### src/rtl/mem_alu_sequencer.sv
// Memory-to-memory ALU micro-sequencer: reads up to two operands from the data
// memory, applies ADD/SUB/AND/MOV and writes the result back to a destination word.
module mem_alu_sequencer #(
    parameter int unsigned DW = 4,
    parameter int unsigned AW = 4
) (
    input  logic          CLK,
    input  logic          RST,
    input  logic          START,
    input  logic [1:0]    OP,
    input  logic [AW-1:0] SRC_A,
    input  logic [AW-1:0] SRC_B,
    input  logic [AW-1:0] DST,
    output logic          BUSY,
    output logic          DONE,
    output logic [DW-1:0] RESULT,
    output logic          CARRY,
    output logic          ZERO,
    output logic [AW-1:0] MEM_ADDR,
    output logic          MEM_WR,
    output logic [DW-1:0] MEM_DIN,
    input  logic [DW-1:0] MEM_DOUT
);

    localparam logic [1:0] OP_ADD = 2'b00;
    localparam logic [1:0] OP_SUB = 2'b01;
    localparam logic [1:0] OP_AND = 2'b10;
    localparam logic [1:0] OP_MOV = 2'b11;

    typedef enum logic [2:0] {
        S_IDLE = 3'd0,
        S_RD_A = 3'd1,
        S_RD_B = 3'd2,
        S_WB   = 3'd3,
        S_DONE = 3'd4
    } state_e;

    state_e        state_q, state_d;
    logic [1:0]    op_q;
    logic [AW-1:0] src_a_q, src_b_q, dst_q;
    logic [DW-1:0] reg_a_q, reg_b_q, result_q;
    logic          carry_q, zero_q;

    logic [DW:0]   sum_w, diff_w;
    logic [DW-1:0] alu_res;
    logic          alu_carry;

    // Operand ALU; the extra top bit of the subtract is the unsigned borrow.
    always_comb begin
        sum_w     = {1'b0, reg_a_q} + {1'b0, reg_b_q};
        diff_w    = {1'b0, reg_a_q} - {1'b0, reg_b_q};
        alu_res   = reg_a_q;
        alu_carry = 1'b0;
        case (op_q)
            OP_ADD: begin
                alu_res   = sum_w[DW-1:0];
                alu_carry = sum_w[DW];
            end
            OP_SUB: begin
                alu_res   = diff_w[DW-1:0];
                alu_carry = diff_w[DW];
            end
            OP_AND:  alu_res = reg_a_q & reg_b_q;
            default: alu_res = reg_a_q;
        endcase
    end

    always_ff @(posedge CLK) begin
        if (RST) state_q <= S_IDLE;
        else     state_q <= state_d;
    end

    always_comb begin
        state_d = state_q;
        case (state_q)
            S_IDLE:  if (START) state_d = S_RD_A;
            S_RD_A:  state_d = (op_q == OP_MOV) ? S_WB : S_RD_B;
            S_RD_B:  state_d = S_WB;
            S_WB:    state_d = S_DONE;
            S_DONE:  state_d = S_IDLE;
            default: state_d = S_IDLE;
        endcase
    end

    // Memory-facing outputs depend only on state and latched command fields.
    always_comb begin
        BUSY     = 1'b0;
        DONE     = 1'b0;
        MEM_ADDR = '0;
        MEM_WR   = 1'b0;
        MEM_DIN  = '0;
        case (state_q)
            S_RD_A: begin
                BUSY     = 1'b1;
                MEM_ADDR = src_a_q;
            end
            S_RD_B: begin
                BUSY     = 1'b1;
                MEM_ADDR = src_b_q;
            end
            S_WB: begin
                BUSY     = 1'b1;
                MEM_ADDR = dst_q;
                MEM_WR   = 1'b1;
                MEM_DIN  = alu_res;
            end
            S_DONE:  DONE = 1'b1;
            default: ;
        endcase
    end

    always_ff @(posedge CLK) begin
        if (RST) begin
            op_q     <= '0;
            src_a_q  <= '0;
            src_b_q  <= '0;
            dst_q    <= '0;
            reg_a_q  <= '0;
            reg_b_q  <= '0;
            result_q <= '0;
            carry_q  <= 1'b0;
            zero_q   <= 1'b0;
        end else begin
            case (state_q)
                S_IDLE: if (START) begin
                    op_q    <= OP;
                    src_a_q <= SRC_A;
                    src_b_q <= SRC_B;
                    dst_q   <= DST;
                end
                S_RD_A: reg_a_q <= MEM_DOUT;
                S_RD_B: reg_b_q <= MEM_DOUT;
                S_WB: begin
                    result_q <= alu_res;
                    carry_q  <= alu_carry;
                    zero_q   <= (alu_res == '0);
                end
                default: ;
            endcase
        end
    end

    assign RESULT = result_q;
    assign CARRY  = carry_q;
    assign ZERO   = zero_q;

endmodule

### config.mk
export PLATFORM = asap7
export DESIGN_NAME = mem_alu_sequencer
export DESIGN_NICKNAME = d
export VERILOG_FILES = /design/src/rtl/mem_alu_sequencer.sv
export SDC_FILE = /design/constraint.sdc
export NUM_CORES = 1
export LEC_CHECK = 0
export BUFFER_PORTS_ARGS = -buffer_cell BUFx4_ASAP7_75t_R
export CORE_MARGIN = 1.5
export CORE_UTILIZATION = 54
export CORNER = BC
export CTS_CLUSTER_DIAMETER = 20
export DETAILED_ROUTE_END_ITERATION = 12
export PLACE_DENSITY_LB_ADDON = 0.2
export SETUP_SLACK_MARGIN = 50.0
export SLEW_MARGIN = 25
export SYNTH_ARGS = -nofsm -noshare
export SYNTH_HDL_FRONTEND = slang
export SYNTH_SLANG_ARGS = --single-unit
### constraint.sdc
# times in ps, capacitances in fF
create_clock -name CLK -period 560 [get_ports CLK]
set_input_delay 112 -clock CLK [delete_from_list [all_inputs] [get_ports CLK]]
set_output_delay 112 -clock CLK [all_outputs]
set_load 3 [all_outputs]
==> flow_summary.toml, run 1 <==
[timing]
worst_pin_slew_ps = 172.5
period_share = 0.7137
slew_headroom = 0.4610
finalCriticalPeriod_ps = 399.7
clock.fmax_ghz = 2.502
hold_viol = 0
finalSetupViolCount = 0
finalWorstSetupSlack_ps = 160.3
grt_setup_unrepaired = "false"
skew_ps = 2.747
maxSlewViolCount = 0
setup_tns_ps = 0

[drt]
avgRoutedWirePerCell_um = 1.669
ant_nets = 0
drtIter0Drc = 30
drt-total-wl_um = 469
routed_via_density = 6.331
drt-pass1-iter-count = 4
vias = 1779
drc = 0

[floorplan]
die-area_sq_um = 98.60
core_area_sq_um = 46.66
die_w_um = 9.930
pin_count = 38
start_util = 0.5559
die_h_um = 9.930
rows = 25

[worst_setup_path]
reg2reg_from = "reg_a_q[1]"
crit_path_start = "reg_a_q[0]"
worstPathMaxFanout = 6
ff2ff_setup_slack_ps = 307
end_kind = "output pin"
required_ps = 448
arrival_ps = 288
start_kind = "register"
critical_path_class = "reg -> out"

[placement]
place_ws_ps = 201.8
portBuffers = 37
dp.cells = 273
hpwl_um = 367.7
place.gp.congestion = 0.5001

[global_route]
grt_pass1_vias = 1765
grt-ovfl-total = 0
grt_pass1_wl_um = 797
grt_usage = 0.06061
grt_max_degree = 31

[outcome]
status = "finished clean"

[logic_synthesis]
ys_warn_count = 1
synth-seq-cells = 31
synth.avg_cell_area_sq_um = 0.1284
synth_fp_nets = 227
synth_cells = 202
ys_seq_area_frac = 0.3485
netlist_area_sq_um = 25.94
synthDistinctLibCells = 31

[final_layout]
area_growth_pct = 16.36
seq_area_sq_um = 9.040
fillers = 266
diodes = 0
fin_cells = 281
multiInputGateArea_sq_um = 13.95
final_nets = 255
drive_above_1_share = 0.4848
final_cell_mix = "BUFx4 (37), DFFHQNx1 (31), NAND2x1 (30)"
final_common_cell = "BUFx4"

[clock_network]
cts_sinks = 31
cts_resized = 0
postCtsSetupBuffers = 0
cts_tree = "done"
cts_made_buffers = 5
clk_latency_ps = 36
cts.reportedPaths.clkPinSlew_ps = 21
cts_hold_buf = 0
clockBufferDepth = 2
cts-root-buf = "BUFx2"
h-tree-depth = 2

[pwr]
pwr_density_cell_mw_per_mm2 = 8226
ir_drop_mv = 1.581
power.leakage_nw = 20.07

[run]
drv_cap = 0

[hold_path]
hp-class = "reg -> reg"
hold_start = "RESULT[3]"
[stage by stage]
step,util,hold slack [ps],power (mW),area (sq um)
floorplan,-,44.90,0.1849,25.94
global route,0.6469,47.45,0.2555,30.18
global placement,0.6309,45.72,0.1930,29.44
CTS,0.6469,46.06,0.2489,30.18
finish,0.6469,46.16,0.2483,30.18
detailed placement,0.6309,45.80,0.1946,29.44
[kinds of logic after synthesis]
| logic type | after synthesis | synth area share |
|---|---|---|
| DFF | 31 | 0.3485 |
| xor gates and xnor gates | 1 | 0.006183 |
| and+or+nand+nor | 72 | 0.2513 |
| buffers and inverters | 39 | 0.1135 |
| AOI/OAI and AO/OA | 54 | 0.2440 |
| adders and majority gates | 5 | 0.03654 |
[metal layers]
layer  vias to the layer above  GRT usage  wire length, um
M7                           -          0                0
M6                           0          0                0
M5                           0    0.01617               15
M4                          22    0.02835               40
M3                          91     0.1204              234
M2                         938     0.1295              178
M1                         728          -                -
[synth_stat cells]
master,instances,share of area
AND2x2,20,0.067
AND2x4,1,0.0056
AND3x1,7,0.024
AND4x1,1,0.0039
AO211x2,1,0.0090
AO21x1,10,0.034
AO221x2,2,0.012
AO32x1,1,0.0045
AOI22x1,1,0.0056
BUFx2,7,0.020
BUFx3,1,0.0034
BUFx4f,2,0.0090
BUFx6f,5,0.028
BUFx8,1,0.0067
DFFHQNx1,31,0.35
FAx1,4,0.031
INVx1,17,0.029
INVx2,4,0.0090
INVx4,1,0.0034
INVx8,1,0.0056
MAJx2,1,0.0051
NAND2x1,30,0.10
NOR2x1,5,0.017
OA211x2,28,0.13
OA21x2,4,0.016
OAI21x1,2,0.0090
OAI22x1,5,0.028
OR3x1,4,0.013
OR3x4,3,0.015
OR4x1,1,0.0039
XOR2x2,1,0.0062
[final cells by class]
type	count	share of cell area
clock buffers	8	0.02464
multi-input cells	132	0.4623
inverters	23	0.04010
well taps	50	0.04831
repair buffers	37	0.1251
flip-flops and latches	31	0.2995
[report_power, final]
group | leakage [nW] | total, mW | internal (mW) | switching, mW
Sequential | 5.04 | 0.109 | 0.0961 | 0.0129
Combinational | 14.5 | 0.0823 | 0.0461 | 0.0362
Clock | 0.533 | 0.0569 | 0.0285 | 0.0284
Total | 20.1 | 0.248 | 0.171 | 0.0775
[sequential cells by signal (all words and copies together), names as in the netlist, 2 cells and up]
name	cells
RESULT	4
dst_q	4
reg_a_q	4
reg_b_q	4
src_a_q	4
src_b_q	4
state_q	3
op_q	2
[path summary, 6_finish.rpt]
check               end  cells past startpoint
max          MEM_DIN[3]                     11
min           RESULT[3]                      2
max reg2reg   RESULT[3]                     11
min reg2reg   RESULT[3]                      2
[critical path: stages, from the launching register on]
cell	delay [ps]
DFFHQNx1	54
NOR2x1	18
FAx1	19
INVx1	12
FAx1	17
INVx1	12
FAx1	31
AND2x2	18
AO21x1	17
AOI22x1	14
AND3x1	19
BUFx4	19
No activity file was read; power rests on OpenSTA's default activity.
==> inputs of run 2 (changes only) <==
--- a/config.mk
+++ b/config.mk
@@ -5,6 +5,7 @@
 export SDC_FILE = /design/constraint.sdc
 export NUM_CORES = 1
 export LEC_CHECK = 0
+export ABC_AREA = 1
 export BUFFER_PORTS_ARGS = -buffer_cell BUFx4_ASAP7_75t_R
 export CORE_MARGIN = 1.5
 export CORE_UTILIZATION = 54
==> constraint.sdc (replaced) <==
# times in ps, capacitances in fF
create_clock -name CLK -period 410 [get_ports CLK]
set_input_delay 82 -clock CLK [delete_from_list [all_inputs] [get_ports CLK]]
set_output_delay 82 -clock CLK [all_outputs]
set_load 3 [all_outputs]
==> flow_summary.toml, run 2 <==
[outcome]
status = "finished clean"

[logic_synthesis]
yosysMostFrequentCell = "INVx1"
synth_comb_area_leader = "simple AND/OR/NAND/NOR gates"
ys_warn_count = 1
yosysTopAreaCellShare = 0.3368
yosysTopAreaCell = "DFFHQNx1"
synth_xor_area_frac = 0.01901
ys.flop_type = "DFFHQNx1"
ys_seq_area_frac = 0.3368
synth-seq-cells = 31
synthArstFlopShare = 0
synth_compound_area_frac = 0.2227
netlist_area_sq_um = 26.84
synth_cells = 219
synth-adder-area-share = 0.03042
synthDistinctLibCells = 30
synth.avg_cell_area_sq_um = 0.1226
synth_commonest_cells = "INVx1 (35), NAND2x1 (34), DFFHQNx1 (31), OA211x2 (22), NOR2x1 (15)"
synthTopCellsByArea = "DFFHQNx1 (34%), NAND2x1 (11%), OA211x2 (9.6%), INVx1 (5.7%), NOR2x1 (4.9%)"
synth_fp_nets = 244
synth-simple-area-share = 0.2558

[worst_setup_path]
critical_path.cell_chain = "NOR2x1, FAx1, INVx1, FAx1, INVx1, FAx1, INVx1, AO21x1, INVx1, OAI21x1, NAND2x1, INVx1, BUFx4f"
cpMostUsedCell = "INVx1"
path_buf_inv = 6
start_kind = "register"
arrival_ps = 274
required_ps = 328
cpPeakStageDelay_ps = 50
end_kind = "output pin"
ff2ff_setup_slack_ps = 177
critical_path_class = "reg -> out"
critical-path-slowest-cell = "DFFHQNx2"
worstPathMaxFanout = 4
cpLargestDelayFamily = "buffers and inverters"

[clock_network]
cts_tree = "done"
cts_made_buffers = 5
cts.reportedPaths.clkPinSlew_ps = 20
clk_latency_ps = 36
h-tree-depth = 2
cts-root-buf = "BUFx2"
cts_sinks = 31
clockBufferDepth = 2

[drt]
route.m3.wl_um = 228
ant_nets = 0
avgRoutedWirePerCell_um = 1.453
drc = 0
routed_via_density = 5.948
drt-pass1-iter-count = 3
wl_m2_um = 159
drt-total-wl_um = 446
vias = 1826
drtIter0Drc = 35
wl_m4_um = 33

[timing]
period_share = 0.8685
worst_pin_slew_ps = 167.7
finalSetupViolCount = 0
grt_setup_unrepaired = "true"
clock.fmax_ghz = 2.808
maxSlewViolCount = 0
skew_ps = 2.426
finalCriticalPeriod_ps = 356.1
slew_headroom = 0.4760
hold_viol = 0
setup_tns_ps = 0

[floorplan]
rows = 25
start_util = 0.5665
die_h_um = 10.05
core_area_sq_um = 47.39
die_w_um = 10.05
die-area_sq_um = 101.0
pin_count = 38

[pwr]
ir_drop_mv = 1.816
pwr_density_cell_mw_per_mm2 = 10930
power.leakage_nw = 20.62

[final_layout]
area_growth_pct = 18.47
final_cell_mix = "BUFx4 (36), INVx1 (35), NAND2x1 (34)"
final_nets = 283
final_common_cell = "BUFx4"
drive_above_1_share = 0.4086
fin_area_sq_um = 31.80
seq_area_sq_um = 9.098
fillers = 289
diodes = 0
multiInputGateArea_sq_um = 14.17

[hold_path]
hp-class = "reg -> reg"

[placement]
postPlaceCellArea_sq_um = 30.85
place.gp.congestion = 0.5251
portBuffers = 37
hpwl_um = 342

[global_route]
grt-ovfl-total = 0
grt_max_degree = 29
grt_pass1_wl_um = 744
grt_pass1_vias = 1769
grt_usage = 0.05730

[run]
drv_cap = 0
-- run 2: tightest hold or removal path, stage by stage (launching register included) --
cell and delay (ps):
DFFHQNx1 38, AO21x1 15, AOI21x1 5
-- run 2: cell families after synthesis --
logic type	after synthesis
xor gates and xnor gates	3
buffers and inverters	59
AOI/OAI and AO/OA	52
adders and majority gates	4
and+or+nand+nor	70
DFF	31
-- run 2: final cells by class --
class                   instances  share of cell area
clock buffers                   6             0.01376
inverters                      49             0.07565
multi-input cells             129              0.4457
flip-flops and latches         31              0.2861
well taps                      50             0.04585
repair buffers                 42              0.1330
-- run 2: repair_timing --
action | in CTS | in global routing
hold buffers | 0 | 0
setup buffers | 2 | 3
hold endpoints to repair | 0 | 0
setup endpoints to repair | 1 | 1
pin swaps | 0 | 6
gates cloned | 0 | 0
resized for setup | 4 | 1
-- run 2: final timing paths --
check | cells past startpoint | start | endpoint
setup / recovery | 13 | reg_b_q[0] | MEM_DIN[3]
hold / removal | 2 | CARRY | CARRY
setup reg to reg | 12 | reg_b_q[0] | ZERO
hold reg to reg | 2 | CARRY | CARRY
-- run 2: layer usage --
layer | track usage | share of wire
M2 | 0.1046 | 0.36
M3 | 0.1220 | 0.51
M4 | 0.02839 | 0.074
M5 | 0.02309 | 0.054
M6 | 0 | 0
M7 | 0 | 0
-- run 2: per-stage QoR --
| step | total power [mW] | instances | util | hold WS [ps] | setup WS, ps |
|---|---|---|---|---|---|
| 4_1_cts | 0.3462 | 304 | 0.6652 | 45.43 | 50.90 |
| 3_3_place_gp | 0.2914 | 296 | 0.6511 | 45.28 | 81.60 |
| 2_1_floorplan | 0.2766 | 219 | - | 43.99 | 100.6 |
| 5_1_grt | 0.3593 | 307 | 0.6711 | 47.76 | 39.53 |
| 6_report | 0.3477 | 307 | 0.6711 | 45.27 | 53.91 |
| 3_5_place_dp | 0.2923 | 296 | 0.6511 | 45.07 | 78.34 |
-- run 2: report_power, final --
part           internal, mW  total (mW)  switching, mW
Sequential            0.136       0.153         0.0164
Combinational        0.0651       0.140         0.0748
Clock                0.0196      0.0550         0.0354
Total                 0.221       0.348          0.127
==> inputs of run 3 (changes only) <==
--- a/config.mk
+++ b/config.mk
@@ -12,6 +12,8 @@
 export CORNER = BC
 export CTS_CLUSTER_DIAMETER = 20
 export DETAILED_ROUTE_END_ITERATION = 12
+export GPL_ROUTABILITY_DRIVEN = 0
+export MAX_ROUTING_LAYER = M5
 export PLACE_DENSITY_LB_ADDON = 0.2
 export SETUP_SLACK_MARGIN = 50.0
 export SLEW_MARGIN = 25
==> flow_summary.toml, run 3 (synthesis results as in run 2) <==
[global_route]
grt-ovfl-total = 0
grt_usage = 0.07466
grt_pass1_wl_um = 748
grt_pass1_vias = 1746
grt_max_degree = 29

[drt]
routed_via_density = 6.007
ant_nets = 0
vias = 1844
drt-total-wl_um = 447
top_layer_used = "M5"
wl_m4_um = 31
wl_m2_um = 159
drtIter0Drc = 28
drt-pass1-iter-count = 2
drc = 0
avgRoutedWirePerCell_um = 1.456
route.m3.wl_um = 229

[outcome]
status = "finished clean"

[pwr]
internal-power_uw = 221.1
p_clk_frac = 0.158
power_switching_uw = 126.4
swShare = 0.3636
pwr-share-seq = 0.440
p_comb_frac = 0.402
pwr_density_cell_mw_per_mm2 = 10930
power.total_uw = 347.5
power.leakage_nw = 20.62
ir_drop_mv = 2.019

[worst_setup_path]
worstPathMaxFanout = 4
reg2reg_from = "reg_b_q[0]"
critical_path_class = "reg -> out"
setup.worst_path.end = "MEM_DIN[3]"
end_kind = "output pin"
r2r_end = "ZERO"
start_kind = "register"
ff2ff_setup_slack_ps = 181
r2r_cells = 12
arrival_ps = 272
required_ps = 328
crit_path_start = "reg_b_q[0]"

[placement]
hpwl_um = 341.4
dp.cells = 296
postPlaceCellArea_sq_um = 30.85
portBuffers = 37

[timing]
setup_tns_ps = 0
finalSetupViolCount = 0
period_share = 0.8622
slew_headroom = 0.4718
grt_setup_unrepaired = "true"
worst_pin_slew_ps = 169.0
finalCriticalPeriod_ps = 353.5
clock.fmax_ghz = 2.829
hold_viol = 0
maxSlewViolCount = 0
skew_ps = 2.220

[clock_network]
cts.reportedPaths.clkPinSlew_ps = 20
cts_tree = "done"
cts_sinks = 31
clockBufferDepth = 2
cts-root-buf = "BUFx2"
clk_latency_ps = 36
cts_hold_buf = 0
h-tree-depth = 2
cts_made_buffers = 5

[floorplan]
pin_count = 38
die_h_um = 10.05
die-area_sq_um = 101.0
rows = 25
start_util = 0.5665
die_w_um = 10.05
core_area_sq_um = 47.39

[final_layout]
area_growth_pct = 18.47
fin_cells = 307
diodes = 0
final_nets = 283
final_cell_mix = "BUFx4 (36), INVx1 (35), NAND2x1 (34)"
drive_above_1_share = 0.4086
final_common_cell = "BUFx4"
fin_area_sq_um = 31.80
final_util = 0.6711

[hold_path]
hp-class = "reg -> reg"

[run]
drv_cap = 0
-- run 3: power groups by stage --
stage | Sequential (mW) | Clock, mW | Combinational (mW)
5_1_grt | 0.154 | 0.0583 | 0.146
4_1_cts | 0.153 | 0.0554 | 0.137
3_5_place_dp | 0.158 | 0 | 0.134
2_1_floorplan | 0.154 | 0 | 0.122
3_3_place_gp | 0.158 | 0 | 0.133
6_report | 0.153 | 0.0548 | 0.140
-- run 3: metrics by stage --
stage               setup WS (ps)  hold WS [ps]
detailed placement          78.83         45.08
floorplan                   100.6         43.99
global route                43.48         47.59
global placement            81.53         45.29
CTS                         50.22         45.43
finish                      56.48         45.20
-- run 3: timing repair --
action	4_1_cts	5_1_grt
endpoints found under the hold margin	0	0
gates resized for setup	3	2
setup buffers	2	3
pin swaps	0	6
endpoints found under the setup margin	1	1
-- run 3: how the worst min path moves through the flow --
stage / slack, ps / cells past startpoint / from / to
after floorplan: 44 / 2 / CARRY / CARRY
after global placement: 45 / 2 / CARRY / CARRY
after detailed placement: 45 / 2 / CARRY / CARRY
after CTS: 45 / 2 / CARRY / CARRY
after global routing: 48 / 2 / CARRY / CARRY
final: 45 / 2 / CARRY / CARRY
-- run 3: area by class of cell --
type	count	area (sq um)
Clock buffer	6	0.4374
Inverter	49	2.406
Tap cell	50	1.458
Sequential cell	31	9.098
Fill cell	286	15.59
Multi-Input combinational cell	129	14.17
Timing Repair Buffer	42	4.228
-- run 3: per-layer routing --
metal | global-route usage | up-vias
M7 | - | -
M6 | - | 0
M5 | 0.02351 | 0
M4 | 0.02433 | 27
M3 | 0.1248 | 87
M2 | 0.1053 | 971
M1 | - | 759
-- run 3: critical path: stages (launching register included) --
cell	delay [ps]
DFFHQNx2	50
NOR2x1	15
FAx1	18
INVx1	13
FAx1	17
INVx1	13
FAx1	28
INVx1	8
AO21x1	17
INVx1	9
OAI21x1	9
NAND2x1	13
INVx1	9
BUFx4f	15
